## src/rtl/cam_pkg.sv

```systemverilog
// Shared definitions for the camera pattern generator: test-pattern modes,
// frame-sequencer states and the RGB565 colour-bar palette.
package cam_pkg;

  typedef enum logic [1:0] {
    MODE_CONST = 2'b00,
    MODE_BARS  = 2'b01,
    MODE_RAMP  = 2'b10,
    MODE_XOR   = 2'b11
  } mode_e;

  typedef enum logic [2:0] {
    ST_IDLE,
    ST_VSYNC,
    ST_VBACK,
    ST_ACTIVE,
    ST_VFRONT
  } state_e;

  localparam logic [7:0] CONST_BYTE = 8'hA5;

  // Bars run left to right from white down to black.
  function automatic logic [15:0] bar_color(input logic [2:0] idx);
    logic [15:0] c;
    case (idx)
      3'd0:    c = 16'hFFFF;
      3'd1:    c = 16'hFFE0;
      3'd2:    c = 16'h07FF;
      3'd3:    c = 16'h07E0;
      3'd4:    c = 16'hF81F;
      3'd5:    c = 16'hF800;
      3'd6:    c = 16'h001F;
      default: c = 16'h0000;
    endcase
    return c;
  endfunction

endpackage

```

## src/rtl/cam_pclk_div.sv

```systemverilog
// Free-running byte-slot divider: produces the slot tick and a registered
// pixel clock that is low for the first half of every slot.
module cam_pclk_div #(
  parameter int PCLK_DIV = 2
) (
  input  logic clk_i,
  input  logic rst_i,
  output logic tick_o,
  output logic pclk_o
);

  localparam int DW = $clog2(PCLK_DIV);

  logic [DW-1:0] div_q, div_d;
  logic          pclk_q;

  assign tick_o = (div_q == DW'(PCLK_DIV - 1));
  assign pclk_o = pclk_q;

  always_comb begin
    div_d = tick_o ? '0 : div_q + DW'(1);
  end

  // The clock register follows the counter it is derived from, so it always equals div >= half.
  always_ff @(posedge clk_i) begin
    if (rst_i) begin
      div_q  <= '0;
      pclk_q <= 1'b0;
    end else begin
      div_q  <= div_d;
      pclk_q <= (div_d >= DW'(PCLK_DIV / 2));
    end
  end

endmodule

```

## src/rtl/cam_pattern_gen.sv

```systemverilog
// OV7670-style parallel camera emulator: frame sequencer, line/slot counters
// and a four-mode test-pattern generator on top of the byte-slot divider.
module cam_pattern_gen
  import cam_pkg::*;
#(
  parameter int H_ACTIVE = 640,
  parameter int V_ACTIVE = 480,
  parameter int BPP      = 2,
  parameter int H_BLANK  = 144,
  parameter int V_SYNC   = 3,
  parameter int V_BACK   = 12,
  parameter int V_FRONT  = 10,
  parameter int PCLK_DIV = 2
) (
  input  logic        CLK,
  input  logic        RST,
  input  logic        EN,
  input  logic [1:0]  MODE,
  output logic        CamPclk,
  output logic        CamVsync,
  output logic        CamHsync,
  output logic [7:0]  CamData,
  output logic        FrameDone,
  output logic [15:0] FrameCnt
);

  localparam int H_BYTES = H_ACTIVE * BPP;
  localparam int H_TOT   = H_BYTES + H_BLANK;

  logic        tick;
  state_e      state_q, state_d;
  mode_e       mode_q, mode_d;
  logic [15:0] h_q, h_d, v_q, v_d;
  logic [15:0] frame_cnt_q, frame_cnt_d;
  logic        done_q, done_d;
  logic        vsync_q, vsync_d, hsync_q, hsync_d;
  logic [7:0]  data_q, data_d;
  logic [15:0] state_lines;
  logic        line_end, last_line;
  logic [15:0] pix_x;
  logic [2:0]  bar_idx;
  logic [15:0] bar_rgb;
  logic        lo_byte;

  cam_pclk_div #(.PCLK_DIV(PCLK_DIV)) u_div (
    .clk_i  (CLK),
    .rst_i  (RST),
    .tick_o (tick),
    .pclk_o (CamPclk)
  );

  assign CamVsync  = vsync_q;
  assign CamHsync  = hsync_q;
  assign CamData   = data_q;
  assign FrameDone = done_q;
  assign FrameCnt  = frame_cnt_q;

  always_comb begin
    case (state_q)
      ST_VSYNC:  state_lines = 16'(V_SYNC);
      ST_VBACK:  state_lines = 16'(V_BACK);
      ST_ACTIVE: state_lines = 16'(V_ACTIVE);
      ST_VFRONT: state_lines = 16'(V_FRONT);
      default:   state_lines = 16'd1;
    endcase
  end

  assign line_end  = (h_q == 16'(H_TOT - 1));
  assign last_line = (v_q == state_lines - 16'd1);

  // Everything advances only on slot ticks; a frame always runs to its end before EN is looked at again.
  always_comb begin
    state_d     = state_q;
    mode_d      = mode_q;
    h_d         = h_q;
    v_d         = v_q;
    frame_cnt_d = frame_cnt_q;
    done_d      = 1'b0;
    if (tick) begin
      if (state_q == ST_IDLE) begin
        if (EN) begin
          state_d = ST_VSYNC;
          mode_d  = mode_e'(MODE);
          h_d     = '0;
          v_d     = '0;
        end
      end else if (!line_end) begin
        h_d = h_q + 16'd1;
      end else begin
        h_d = '0;
        if (!last_line) begin
          v_d = v_q + 16'd1;
        end else begin
          v_d = '0;
          case (state_q)
            ST_VSYNC:  state_d = ST_VBACK;
            ST_VBACK:  state_d = ST_ACTIVE;
            ST_ACTIVE: state_d = ST_VFRONT;
            default: begin
              done_d      = 1'b1;
              frame_cnt_d = frame_cnt_q + 16'd1;
              if (EN) begin
                state_d = ST_VSYNC;
                mode_d  = mode_e'(MODE);
              end else begin
                state_d = ST_IDLE;
              end
            end
          endcase
        end
      end
    end
  end

  // Bus values are derived from the slot being entered, so they change with the falling CamPclk.
  always_comb begin
    pix_x   = h_d / 16'(BPP);
    bar_idx = 3'((32'(pix_x) * 32'd8) / 32'(H_ACTIVE));
    bar_rgb = bar_color(bar_idx);
    lo_byte = (BPP == 2) && h_d[0];
    vsync_d = (state_d == ST_VSYNC);
    hsync_d = (state_d == ST_ACTIVE) && (h_d < 16'(H_BYTES));
    data_d  = 8'h00;
    if (hsync_d) begin
      case (mode_d)
        MODE_CONST: data_d = CONST_BYTE;
        MODE_BARS:  data_d = lo_byte ? bar_rgb[7:0] : bar_rgb[15:8];
        MODE_RAMP:  data_d = h_d[7:0];
        default:    data_d = frame_cnt_q[7:0] ^ v_d[7:0];
      endcase
    end
  end

  always_ff @(posedge CLK) begin
    if (RST) begin
      state_q     <= ST_IDLE;
      mode_q      <= MODE_CONST;
      h_q         <= '0;
      v_q         <= '0;
      frame_cnt_q <= '0;
      done_q      <= 1'b0;
      vsync_q     <= 1'b0;
      hsync_q     <= 1'b0;
      data_q      <= 8'h00;
    end else begin
      state_q     <= state_d;
      mode_q      <= mode_d;
      h_q         <= h_d;
      v_q         <= v_d;
      frame_cnt_q <= frame_cnt_d;
      done_q      <= done_d;
      vsync_q     <= vsync_d;
      hsync_q     <= hsync_d;
      data_q      <= data_d;
    end
  end

endmodule
```

## config.mk

```make
export PLATFORM = asap7
export DESIGN_NAME = cam_pattern_gen
export DESIGN_NICKNAME = d
export VERILOG_FILES = /design/src/rtl/cam_pkg.sv /design/src/rtl/cam_pclk_div.sv /design/src/rtl/cam_pattern_gen.sv
export SDC_FILE = /design/constraint.sdc
export NUM_CORES = 1
export LEC_CHECK = 0
export ABC_CLOCK_PERIOD_IN_PS = 597
export BUFFER_PORTS_ARGS = -buffer_cell BUFx2_ASAP7_75t_R
export CELL_PAD_IN_SITES_DETAIL_PLACEMENT = 1
export CELL_PAD_IN_SITES_GLOBAL_PLACEMENT = 1
export CORE_ASPECT_RATIO = 0.9
export CORE_UTILIZATION = 48
export CORNER = BC
export DETAILED_ROUTE_END_ITERATION = 6
export GPL_ROUTABILITY_DRIVEN = 0
export MAX_ROUTING_LAYER = M5
export PLACE_DENSITY_LB_ADDON = 0.1
export SYNTH_ARGS = -nofsm -noshare
export SYNTH_HDL_FRONTEND = slang
export SYNTH_SLANG_ARGS = --single-unit
```

## constraint.sdc

```tcl
# times in ps, capacitances in fF
create_clock -name CLK -period 597 [get_ports CLK]
set_input_delay 59.7 -clock CLK [delete_from_list [all_inputs] [get_ports CLK]]
set_output_delay 59.7 -clock CLK [all_outputs]
set_load 1 [all_outputs]
```

# Word level (Yosys, flattened, before mapping)
# Index checks and enable logic that the tools add are counted.
# Widths: inputs -> output; s select.
# word_totals
register_bits,66
inputBits,5
output_inout_bits,28
word_cells,82
# op_classes
add_sub_neg,5
div_mod_pow,1
magnitude_cmp,2
n_eq_ne,17
muxes,28
bitwise_logic,7
reduce_logical,10
# op_table
op,count
$mux 16,8
$pmux 16 s7,1
$add 16x1->16 const B,3
$pmux 9 s4,1
$div 18x10->32 const B,1
$pmux 8 s3,1
$eq 16x11->1 const B,1
$eq 16x16->1,1
$lt 16x11->1 const B,1
$mux 8,2
$sub 16x1->16 const B,1
$eq 3x2->1 const B,5
$mux 3,5
$eq 3x3->1 const B,4
$mux 2,6
$eq 3x1->1 const B,3
$pmux 3 s3,1
$xor 8x8->8,1
$logic_not 3->1,2
$not 1->1,6
$reduce_and 5->1,1
$reduce_or 5->1,1
$mux 1,3
$reduce_and 3->1,1
10 further kinds,10

# Depth between registers and ports, before layout
# Gate-level depths: netlist of run 1.
# depth
word_depth,12
depth_mapped,21
mapped_depth_nobuf,15

# By module
# From an unflattened synthesis of run 1, not the netlist that was laid out.
# hier_totals
cells_unflattened,591
area_unflattened_um2,70.290
# modules_own_cells
mod,n_inst,cells_each,area_per_inst_um2
cam_pattern_gen,1,587,69.692
cam_pclk_div,1,4,0.598

# Worst setup path after synthesis of run 1
# Ideal clock, no wire load.
# synth_timing
path_type,register to register
startpoint,register h_q[0]
endpoint,register data_q[1] (netlist: CamData[1])
setup_time_ps,6.9
arrival_time_ps,479.7
t_required_ps,590.1
slack_ps,110.4
stages_incl_launch_ff,21
n_path_buf,5
cell_sequence,DFFHQNx1 > BUFx6f > OR5x1 > BUFx6f > OR4x1 > OR5x1 > AND3x2 > BUFx6f > OR3x1 > AO32x1 > OR2x2 > BUFx6f > OA211x2 > OR5x1 > AO211x2 > BUFx6f > XNOR2x1 > OA211x2 > OA221x2 > OA211x2 > OA21x2
# synth_via
elab_chain_len,9
word_cells_on_any_way,35
classes_between,add/sub (1); div (1); order compare (1); eq/ne (10); mux (16); bitwise (2); reduce/logical (4)
# synth_rtl
element,line,source
from (decl),cam_pattern_gen.sv:33,"logic [15:0] h_q, h_d, v_q, v_d;"
from (signal assigned),cam_pattern_gen.sv:138,h_q <= '0;
from (signal assigned),cam_pattern_gen.sv:148,h_q <= h_d;
$add 16x1->16 / $eq 16x11->1 (equally long branches),"cam_pattern_gen.sv:88, cam_pattern_gen.sv:68",
$mux 16,cam_pattern_gen.sv:87,end else if (!line_end) begin
$mux 16,cam_pattern_gen.sv:80,if (state_q == ST_IDLE) begin
$mux 16,cam_pattern_gen.sv:79,if (tick) begin
$div 18x10->32,cam_pattern_gen.sv:118,bar_idx = 3'((32'(pix_x) * 32'd8) / 32'(H_ACTIVE));
"$eq 3x3->1, or another cell as far along",cam_pkg.sv:25,case (idx)
$pmux 16 s7,cam_pkg.sv:25,
$mux 8,cam_pattern_gen.sv:127,MODE_BARS: data_d = lo_byte ? bar_rgb[7:0] : bar_rgb[15:8];
$pmux 8 s3,cam_pattern_gen.sv:125,case (mode_d)
to (signal assigned),cam_pattern_gen.sv:154,data_q <= data_d;
to (decl),cam_pattern_gen.sv:37,"logic [7:0] data_q, data_d;"
# Several ways; a longest one is shown, not always the timed one. The select of a mux whose other input is x is not followed.
# A chain may end at the register's enable or synchronous reset.

# Worst setup path in the final report of run 1
# Same ends and word-level chain as after synthesis.

==> results of run 1 <==
[flip-flops by register name (all words and copies together) (netlist names)]
signal,count
CamVsync,1
CamHsync,1
state_q,3
h_q,16
u_div.tick_o,1
CamData,8
mode_q,2
v_q,16
FrameCnt,16
FrameDone,1
[layer usage]
metal  global-route usage (%)  up-vias  wire length (microns)
M1                          -     2062                      -
M2                       22.6     2822                    636
M3                       17.5      208                    675
M4                       2.26       28                     97
M5                       1.23        0                     16
M6                          -        0                      0
M7                          -        -                      0
[power breakdown]
group / internal, mW / switching (mW) / total (mW)
registers: 0.165 / 0.00160 / 0.166
clock network: 0.110 / 0.0634 / 0.173
logic: 0.0102 / 0.0160 / 0.0263
total: 0.285 / 0.0811 / 0.366
[cell usage after synthesis, types with 7 or more instances]
cell      instances
OA211x2          14
NAND2x1          35
AND4x1           15
DFFHQNx1         65
BUFx3             7
OAI21x1          10
AO21x1           30
NOR2x1           41
AND3x1           35
OR2x2            18
OR3x1            33
OR5x1             9
OA21x2           43
AO32x1            7
INVx1            62
OR4x1            21
BUFx2            13
AND2x2           35
AOI21x1           9
XNOR2x2          14
[critical path: cells and delay by family (launching register included)]
kind            cells  cell delay (ps)
compound gates      9              277
simple gates        5              187
flops               1               58
buf+inv             1               10
[metrics by stage]
stage,worst slack (ps),instances
after floorplan,110,578
after global placement,68.8,663
after detailed placement,61.5,663
after CTS,61.3,679
after global routing,44.6,679
final,57.9,679
[kinds of logic after synthesis]
family,after synthesis,share of synthesized area [%]
AND/OR/NAND/NOR,263,36.0
AO/OA/AOI/OAI,137,23.4
buffers and inverters,93,8.27
flip-flops,65,27.6
XOR/XNOR,18,4.23
adder cells (fa/ha/maj),2,0.383
[final timing paths]
path / end / slack [ps] / cells past startpoint
worst max-delay path: CamData[1] / 58 / 15
worst min-delay path: FrameCnt[14] / 48 / 2
worst max register to register: CamData[1] / 58 / 15
worst min register to register: FrameCnt[14] / 48 / 2
[layout make-up]
class	instances	area share, %
inverter	63	3.79
tap	82	3.27
timing repair buffer	33	3.31
multi-input combinational	420	60.2
clock inverter	1	0.0998
sequential	65	26.0
clock buffer	15	3.35
==> flow_summary.toml, run 1 <==
[min_path]
hold_path.class = "register to register"
min_from = "FrameCnt[14]"

[power]
max-vdd-ir-drop_v = 0.00195
p_leak_nw = 49.9
total_power_uw = 366
power.density_nw_per_um2 = 5010

[timing]
grt_setup_unrepaired = "no"
worst_pin_slew_ps = 158
finalMaxSlewViolations = 0
setup-violations-final = 0
worst_hold_slack_ps = 48.3
period_share_pct = 90.3
max_freq_mhz = 1850
hold_violations = 0
fin_tns_setup_ps = 0
fin_skew_ps = 2.70
slew_headroom_pct = 50.7
period_needed_ps = 539

[final_layout]
drive_above_1_share_pct = 33.7
final_core_util_pct = 52.6
nets = 597
layout_commonest_cell = "DFFHQNx1"
n_antenna_cell = 0
area_growth_pct = 6.46
fillCellCount = 976
stdcell_area_sq_um = 73.0
regArea_sq_um = 19.0
layout_common_cells = "DFFHQNx1 (65), INVx1 (62), OA21x2 (43), NOR2x1 (41)"
multi_input_area_sq_um = 44.0

[yosys]
postSynthAreaPerCell_sq_um = 0.119
ys_types = 45
ys_ff_latch = 65
yosysWarnings = 1
async_reset_ff_share_pct = 0
synth.area.top_cells = "DFFHQNx1 (28%), OA21x2 (6.4%), NOR2x1 (5.2%)"
synth_top_area_share_pct = 27.6
syn_nets = 583
synth.cell_area_sq_um = 68.6
yosysSeqAreaShare_pct = 27.6
synth.largest_area_cell = "DFFHQNx1"
synth_ff_type = "DFFHQNx1"
syn_inst = 578

[run_status]
outcome = "finished clean"

[clocking]
numCtsBuffers = 9
cts_resized = 0
cts_setup_buffers = 0
insertion_delay_ps = 46
clockBufferDepth = 2
root_buffer = "BUFx4"
cts_hold_buf = 0
h-tree-depth = 3
path_clk_slew_ps = 17
cts_tree = "built"
cts.sinks = 65

[place]
dp_hpwl_microns = 1090
dpl-instance-area_sq_um = 70.5
port_buffers = 32

[critical_path]
required_ps = 641
critPathKind = "register to register"
crit_top_cell = "OA211x2"
worstPathArrival_ps = 583
crit_start = "h_q[0]"
r2r-start = "h_q[0]"
path_cells = "OR5x1 -> OR4x1 -> INVx2 -> AOI221x1 -> OA211x2 -> AO32x1 -> OR2x2 -> OA211x2 -> OR5x1 -> AO211x2 -> OR4x1 -> OA211x2 -> OA221x2 -> OA211x2 -> OA21x2"
max_stage_delay_ps = 62
end_kind = "register"
path_max_fanout = 11
crit_path_start_kind = "register"
cp_slowest_cell = "OR5x1"

[detailed_routing]
viasPerCell = 7.54
wl_per_cell_microns = 2.10
drc = 0
ant_nets = 0
wl_microns = 1430
dr.first_iter.drc_count = 167
drt_first_pass_iters = 4
num_vias = 5120

[die]
core-area_sq_um = 139
ios = 33
die_area_sq_um = 195
die_h_microns = 13.3
fp-row-count = 41
start_util_pct = 49.5
die_w_microns = 14.6

[global_routing]
grtUsageTotal_pct = 11.7
grt_pass1_vias = 4806
grt_pass1_wl_microns = 2300
grt_max_degree = 30
grt_overflow = 0

[job]
cap_violations = 0
Power figures use the tool's default switching activity.
==> run 2: changes to the inputs <==
- ABC_AREA: default -> 1
- CELL_PAD_IN_SITES_GLOBAL_PLACEMENT: 1 -> 2
- CORE_UTILIZATION: 48 -> 39
==> run 2 against run 1 <==
Net effect:
- total power is 1.8% lower
- largest cell class unchanged
- sequential cell count stayed put
- combinational power hardly changed
- global-route usage is 1.1 points lower
- critical endpoint is now CamData[0]
- design area is 12% higher
- count of clock-buffer cells in the layout is 2 lower
- clock power is 3% lower
- critical path type unchanged
- register-to-register slack worse by 35 ps
- clock skew is 1.2 ps higher
- first-iteration DRC count is 30% lower
- sequential share of layout area is 2.7 points lower
- routed wire length is 11% higher
==> flow_summary.toml, run 2 <==
[clocking]
root_buffer = "BUFx4"
cts_tree = "built"
path_clk_slew_ps = 19
cts.sinks = 65
clockBufferDepth = 2
numCtsBuffers = 9
cts_hold_buf = 0
h-tree-depth = 3
insertion_delay_ps = 49

[min_path]
hold_path.class = "register to register"

[detailed_routing]
num_vias = 5284
drt_first_pass_iters = 3
wl_per_cell_microns = 1.96
wl_m3_microns = 713
m2_length_microns = 760
drc = 0
wl_m4_microns = 82
dr.first_iter.drc_count = 117
viasPerCell = 6.57
wl_microns = 1580
ant_nets = 0

[yosys]
syn_nets = 661
synth.cell_area_sq_um = 73.7
yosysSeqAreaShare_pct = 25.7
async_reset_ff_share_pct = 0
syn_inst = 656
synth.most_common_cell = "INVx1"
ys_ff_latch = 65
yosysWarnings = 1
synth_ff_type = "DFFHQNx1"
synth.area.top_cells = "DFFHQNx1 (26%), NOR2x1 (8.7%), INVx1 (6.9%)"
synthTopCellsByCount = "INVx1 (117), NOR2x1 (73), DFFHQNx1 (65)"
synth_top_area_share_pct = 25.7
ys_types = 37
postSynthAreaPerCell_sq_um = 0.112
synth.largest_area_cell = "DFFHQNx1"

[critical_path]
critPathKind = "register to register"
cp_slowest_cell = "DFFHQNx2"
crit_path_start_kind = "register"
path_max_fanout = 7
crit_top_cell = "NAND2x1"
end_kind = "register"
max_stage_delay_ps = 51
worstPathArrival_ps = 610
required_ps = 633

[die]
die_area_sq_um = 248
ios = 33
core-area_sq_um = 187
start_util_pct = 39.4
die_w_microns = 16.5
fp-row-count = 48
die_h_microns = 15.0

[run_status]
outcome = "finished clean"

[global_routing]
grtUsageTotal_pct = 10.6
grt_max_degree = 31
grt_pass1_wl_microns = 2560
grt_pass1_vias = 5222
grt_overflow = 0

[timing]
period_share_pct = 96.3
setup-violations-final = 0
worst_pin_slew_ps = 120
period_needed_ps = 575
slew_headroom_pct = 62.6
max_freq_mhz = 1740
fin_skew_ps = 3.90
finalMaxSlewViolations = 0
setup_slack_ps = 22.4
hold_violations = 0

[power]
max-vdd-ir-drop_v = 0.00189
p_leak_nw = 57.6
power.density_nw_per_um2 = 4400
total_power_uw = 359

[place]
dp_hpwl_microns = 1280
port_buffers = 32
dpl_worst_slack_ps = 7.69

[final_layout]
fillCellCount = 1285
layout_common_cells = "INVx1 (117), NOR2x1 (72), DFFHQNx1 (62), AND2x2 (51), NAND2x1 (45)"
area_growth_pct = 10.8
nets = 708
n_antenna_cell = 0
drive_above_1_share_pct = 30.4
layout_commonest_cell = "INVx1"

[job]
cap_violations = 0
run 2: cell types whose count changed after synthesis, moves of 10 or more:
cell | previous run | this run
NOR2x1 | 41 | 73
OR3x1 | 33 | 0
OR2x2 | 18 | 1
OA21x2 | 43 | 26
XNOR2x2 | 14 | 2
NAND2x1 | 35 | 45
AND2x2 | 35 | 51
INVx1 | 62 | 117
OR4x1 | 21 | 2
OAI21x1 | 10 | 43
OA211x2 | 14 | 4
XOR2x2 | 3 | 23
AOI21x1 | 9 | 39
run 2: report_power, final:
group / leakage (nW) / internal (mW) / switching [mW] / total [mW]
registers: 10.9 / 0.164 / 0.000651 / 0.165
logic: 44.7 / 0.00983 / 0.0166 / 0.0264
clock network: 2.10 / 0.0974 / 0.0704 / 0.168
total: 57.6 / 0.272 / 0.0876 / 0.359
run 2: cells by family after synthesis:
| group | synth area share (%) |
|---|---|
| AND/OR/NAND/NOR | 33.7 |
| AO/OA/AOI/OAI | 25.0 |
| buffers and inverters | 9.89 |
| flip-flops | 25.7 |
| XOR/XNOR | 5.68 |
run 2: worst paths after layout:
| path | startpoint | endpoint | slack (ps) | cells after the start |
|---|---|---|---|---|
| max | h_q[0] | CamData[0] | 22 | 32 |
| min | FrameCnt[0] | FrameCnt[0] | 46 | 2 |
| max reg2reg | h_q[0] | CamData[0] | 22 | 32 |
| min reg2reg | FrameCnt[0] | FrameCnt[0] | 46 | 2 |
run 2: worst max-delay path: cells and delay by family (launching register included):
family / cells / cell delay [ps]
buf+inv: 3 / 45
simple gates: 16 / 221
flops: 1 / 51
xor+xnor: 2 / 57
compound gates: 11 / 177
run 2: repair_timing:
action,in CTS,in global routing
hold endpoints to repair,0,0
resized for setup,0,4
setup endpoints to repair,0,8
setup buffers,0,8
run 2: cell type report:
class / count / area (sq um) / share of cell area (%)
tap: 96 / 2.80 / 3.43
clock buffer: 13 / 2.10 / 2.57
inverter: 127 / 5.76 / 7.05
clock inverter: 3 / 0.292 / 0.357
multi-input combinational: 447 / 47.5 / 58.2
timing repair buffer: 53 / 4.23 / 5.18
sequential: 65 / 19.0 / 23.3
run 2: metal layers:
layer | GRT usage [%] | part of all wire [%]
M2 | 20.6 | 48
M3 | 15.0 | 45
M4 | 2.56 | 5.2
M5 | 1.44 | 1.5
M6 | - | 0
M7 | - | 0
run 2: through the flow:
stage | utilization, % | instance area (sq um) | hold slack, ps | TNS, ps | cells
after global routing | 43.7 | 81.7 | 47.6 | -2.14 | 804
final | 43.7 | 81.7 | 46.4 | 0 | 804
after floorplan | - | 73.7 | 44.1 | 0 | 656
after detailed placement | 42.0 | 78.4 | 46.1 | 0 | 780
after global placement | 42.0 | 78.4 | 45.8 | 0 | 780
after CTS | 43.3 | 80.8 | 46.5 | 0 | 796
==> run 3: changes to the inputs <==
- RECOVER_POWER: default -> 100
==> run 3 against run 2 <==
Net effect:
- hold slack hardly changed
- largest cell class unchanged
- design area is essentially flat
- first-iteration DRC count grew 3.4%
- routed wire length unchanged
- global-route usage did not move
- total power is essentially flat
- sequential power about the same
- cell count is the same
- non-clock buffer count unchanged
==> flow_summary.toml, run 3 (synthesis gave the netlist of run 2 again) <==
[final_layout]
layout_common_cells = "INVx1 (117), NOR2x1 (72), DFFHQNx1 (62), AND2x2 (51), NAND2x1 (45)"
area_growth_pct = 10.8
stdcell_area_sq_um = 81.7
layout.cells.non_filler = 804
nets = 708
final_core_util_pct = 43.7
layout_commonest_cell = "INVx1"
n_antenna_cell = 0
drive_above_1_share_pct = 30.4

[global_routing]
grtUsageTotal_pct = 10.6
grt_max_degree = 31
grt_pass1_vias = 5222
grt_overflow = 0
grt_pass1_wl_microns = 2560

[clocking]
path_clk_slew_ps = 19
h-tree-depth = 3
insertion_delay_ps = 49
clockBufferDepth = 2
cts.sinks = 65
numCtsBuffers = 9
root_buffer = "BUFx4"
cts_tree = "built"
cts_hold_buf = 0

[critical_path]
end_kind = "register"
cp_slowest_cell = "DFFHQNx2"
crit_start = "h_q[0]"
crit_top_cell = "NAND2x1"
worstPathArrival_ps = 610
max_stage_delay_ps = 51
critPathKind = "register to register"
path_max_fanout = 7
r2r-start = "h_q[0]"
required_ps = 633
crit_path_start_kind = "register"

[die]
core-area_sq_um = 187
ios = 33
die_h_microns = 15.0
start_util_pct = 39.4
fp-row-count = 48
die_w_microns = 16.5
die_area_sq_um = 248

[detailed_routing]
viasPerCell = 6.57
drc = 0
dr.first_iter.drc_count = 121
num_vias = 5281
wl_microns = 1580
ant_nets = 0
wl_per_cell_microns = 1.96
drt_first_pass_iters = 3

[run_status]
outcome = "finished clean"

[timing]
fin_tns_setup_ps = 0
period_needed_ps = 575
fin_skew_ps = 3.91
period_share_pct = 96.3
hold_violations = 0
setup-violations-final = 0
finalMaxSlewViolations = 0
worst_pin_slew_ps = 120
slew_headroom_pct = 62.5
max_freq_mhz = 1740

[min_path]
hold_path.class = "register to register"
min_from = "FrameCnt[0]"

[place]
port_buffers = 32
post-place-cells = 780
dp_hpwl_microns = 1280
dpl-instance-area_sq_um = 78.4

[power]
power.density_nw_per_um2 = 4400
max-vdd-ir-drop_v = 0.00189
p_leak_nw = 57.6
total_power_uw = 359

[job]
cap_violations = 0
[run 3: timing repair]
action | 4_1_cts | 5_1_grt
gates resized for setup | 0 | 4
endpoints found under the setup margin | 0 | 8
setup buffers | 0 | 8
[run 3: report_power, final]
group | internal [mW] | switching, mW | total [mW]
sequential | 0.164 | 0.000643 | 0.165
combinational | 0.00976 | 0.0166 | 0.0264
clock | 0.0974 | 0.0706 | 0.168
[run 3: metal layers]
layer | wire, microns | global-route usage (%) | share of wire (%)
M3 | 715 | 15.0 | 45
M6 | 0 | - | 0
M2 | 761 | 20.6 | 48
M5 | 23 | 1.44 | 1.5
M7 | 0 | - | 0
M4 | 80 | 2.56 | 5.1
[run 3: layout make-up]
| type | count | area, sq um |
|---|---|---|
| clock buffers | 13 | 2.10 |
| clock inverters | 3 | 0.292 |
| fillers | 1286 | 105 |
| inverters | 127 | 5.76 |
| multi-input cells | 447 | 47.5 |
| flip-flops and latches | 65 | 19.0 |
| well taps | 96 | 2.80 |
| repair buffers | 53 | 4.21 |
[run 3: path summary, 6_finish.rpt]
path	to	slack [ps]	depth (start not counted)
worst max-delay path	CamData[0]	22	32
worst min-delay path	FrameCnt[0]	46	2
worst max register to register	CamData[0]	22	32
worst min register to register	FrameCnt[0]	46	2
[run 3: stage by stage]
step                      setup WS [ps]  hold slack, ps
after floorplan                    57.6            44.1
after global placement             20.1            45.8
after detailed placement           7.69            46.1
after CTS                          2.92            46.5
after global routing              -1.30            47.6
final                              22.4            46.4
[run 3: critical path, delay by kind of cell (launching register included)]
kind,cells,cell delay [ps]
flops,1,51
compound gates,11,177
xor+xnor,2,57
buf+inv,3,45
simple gates,16,221
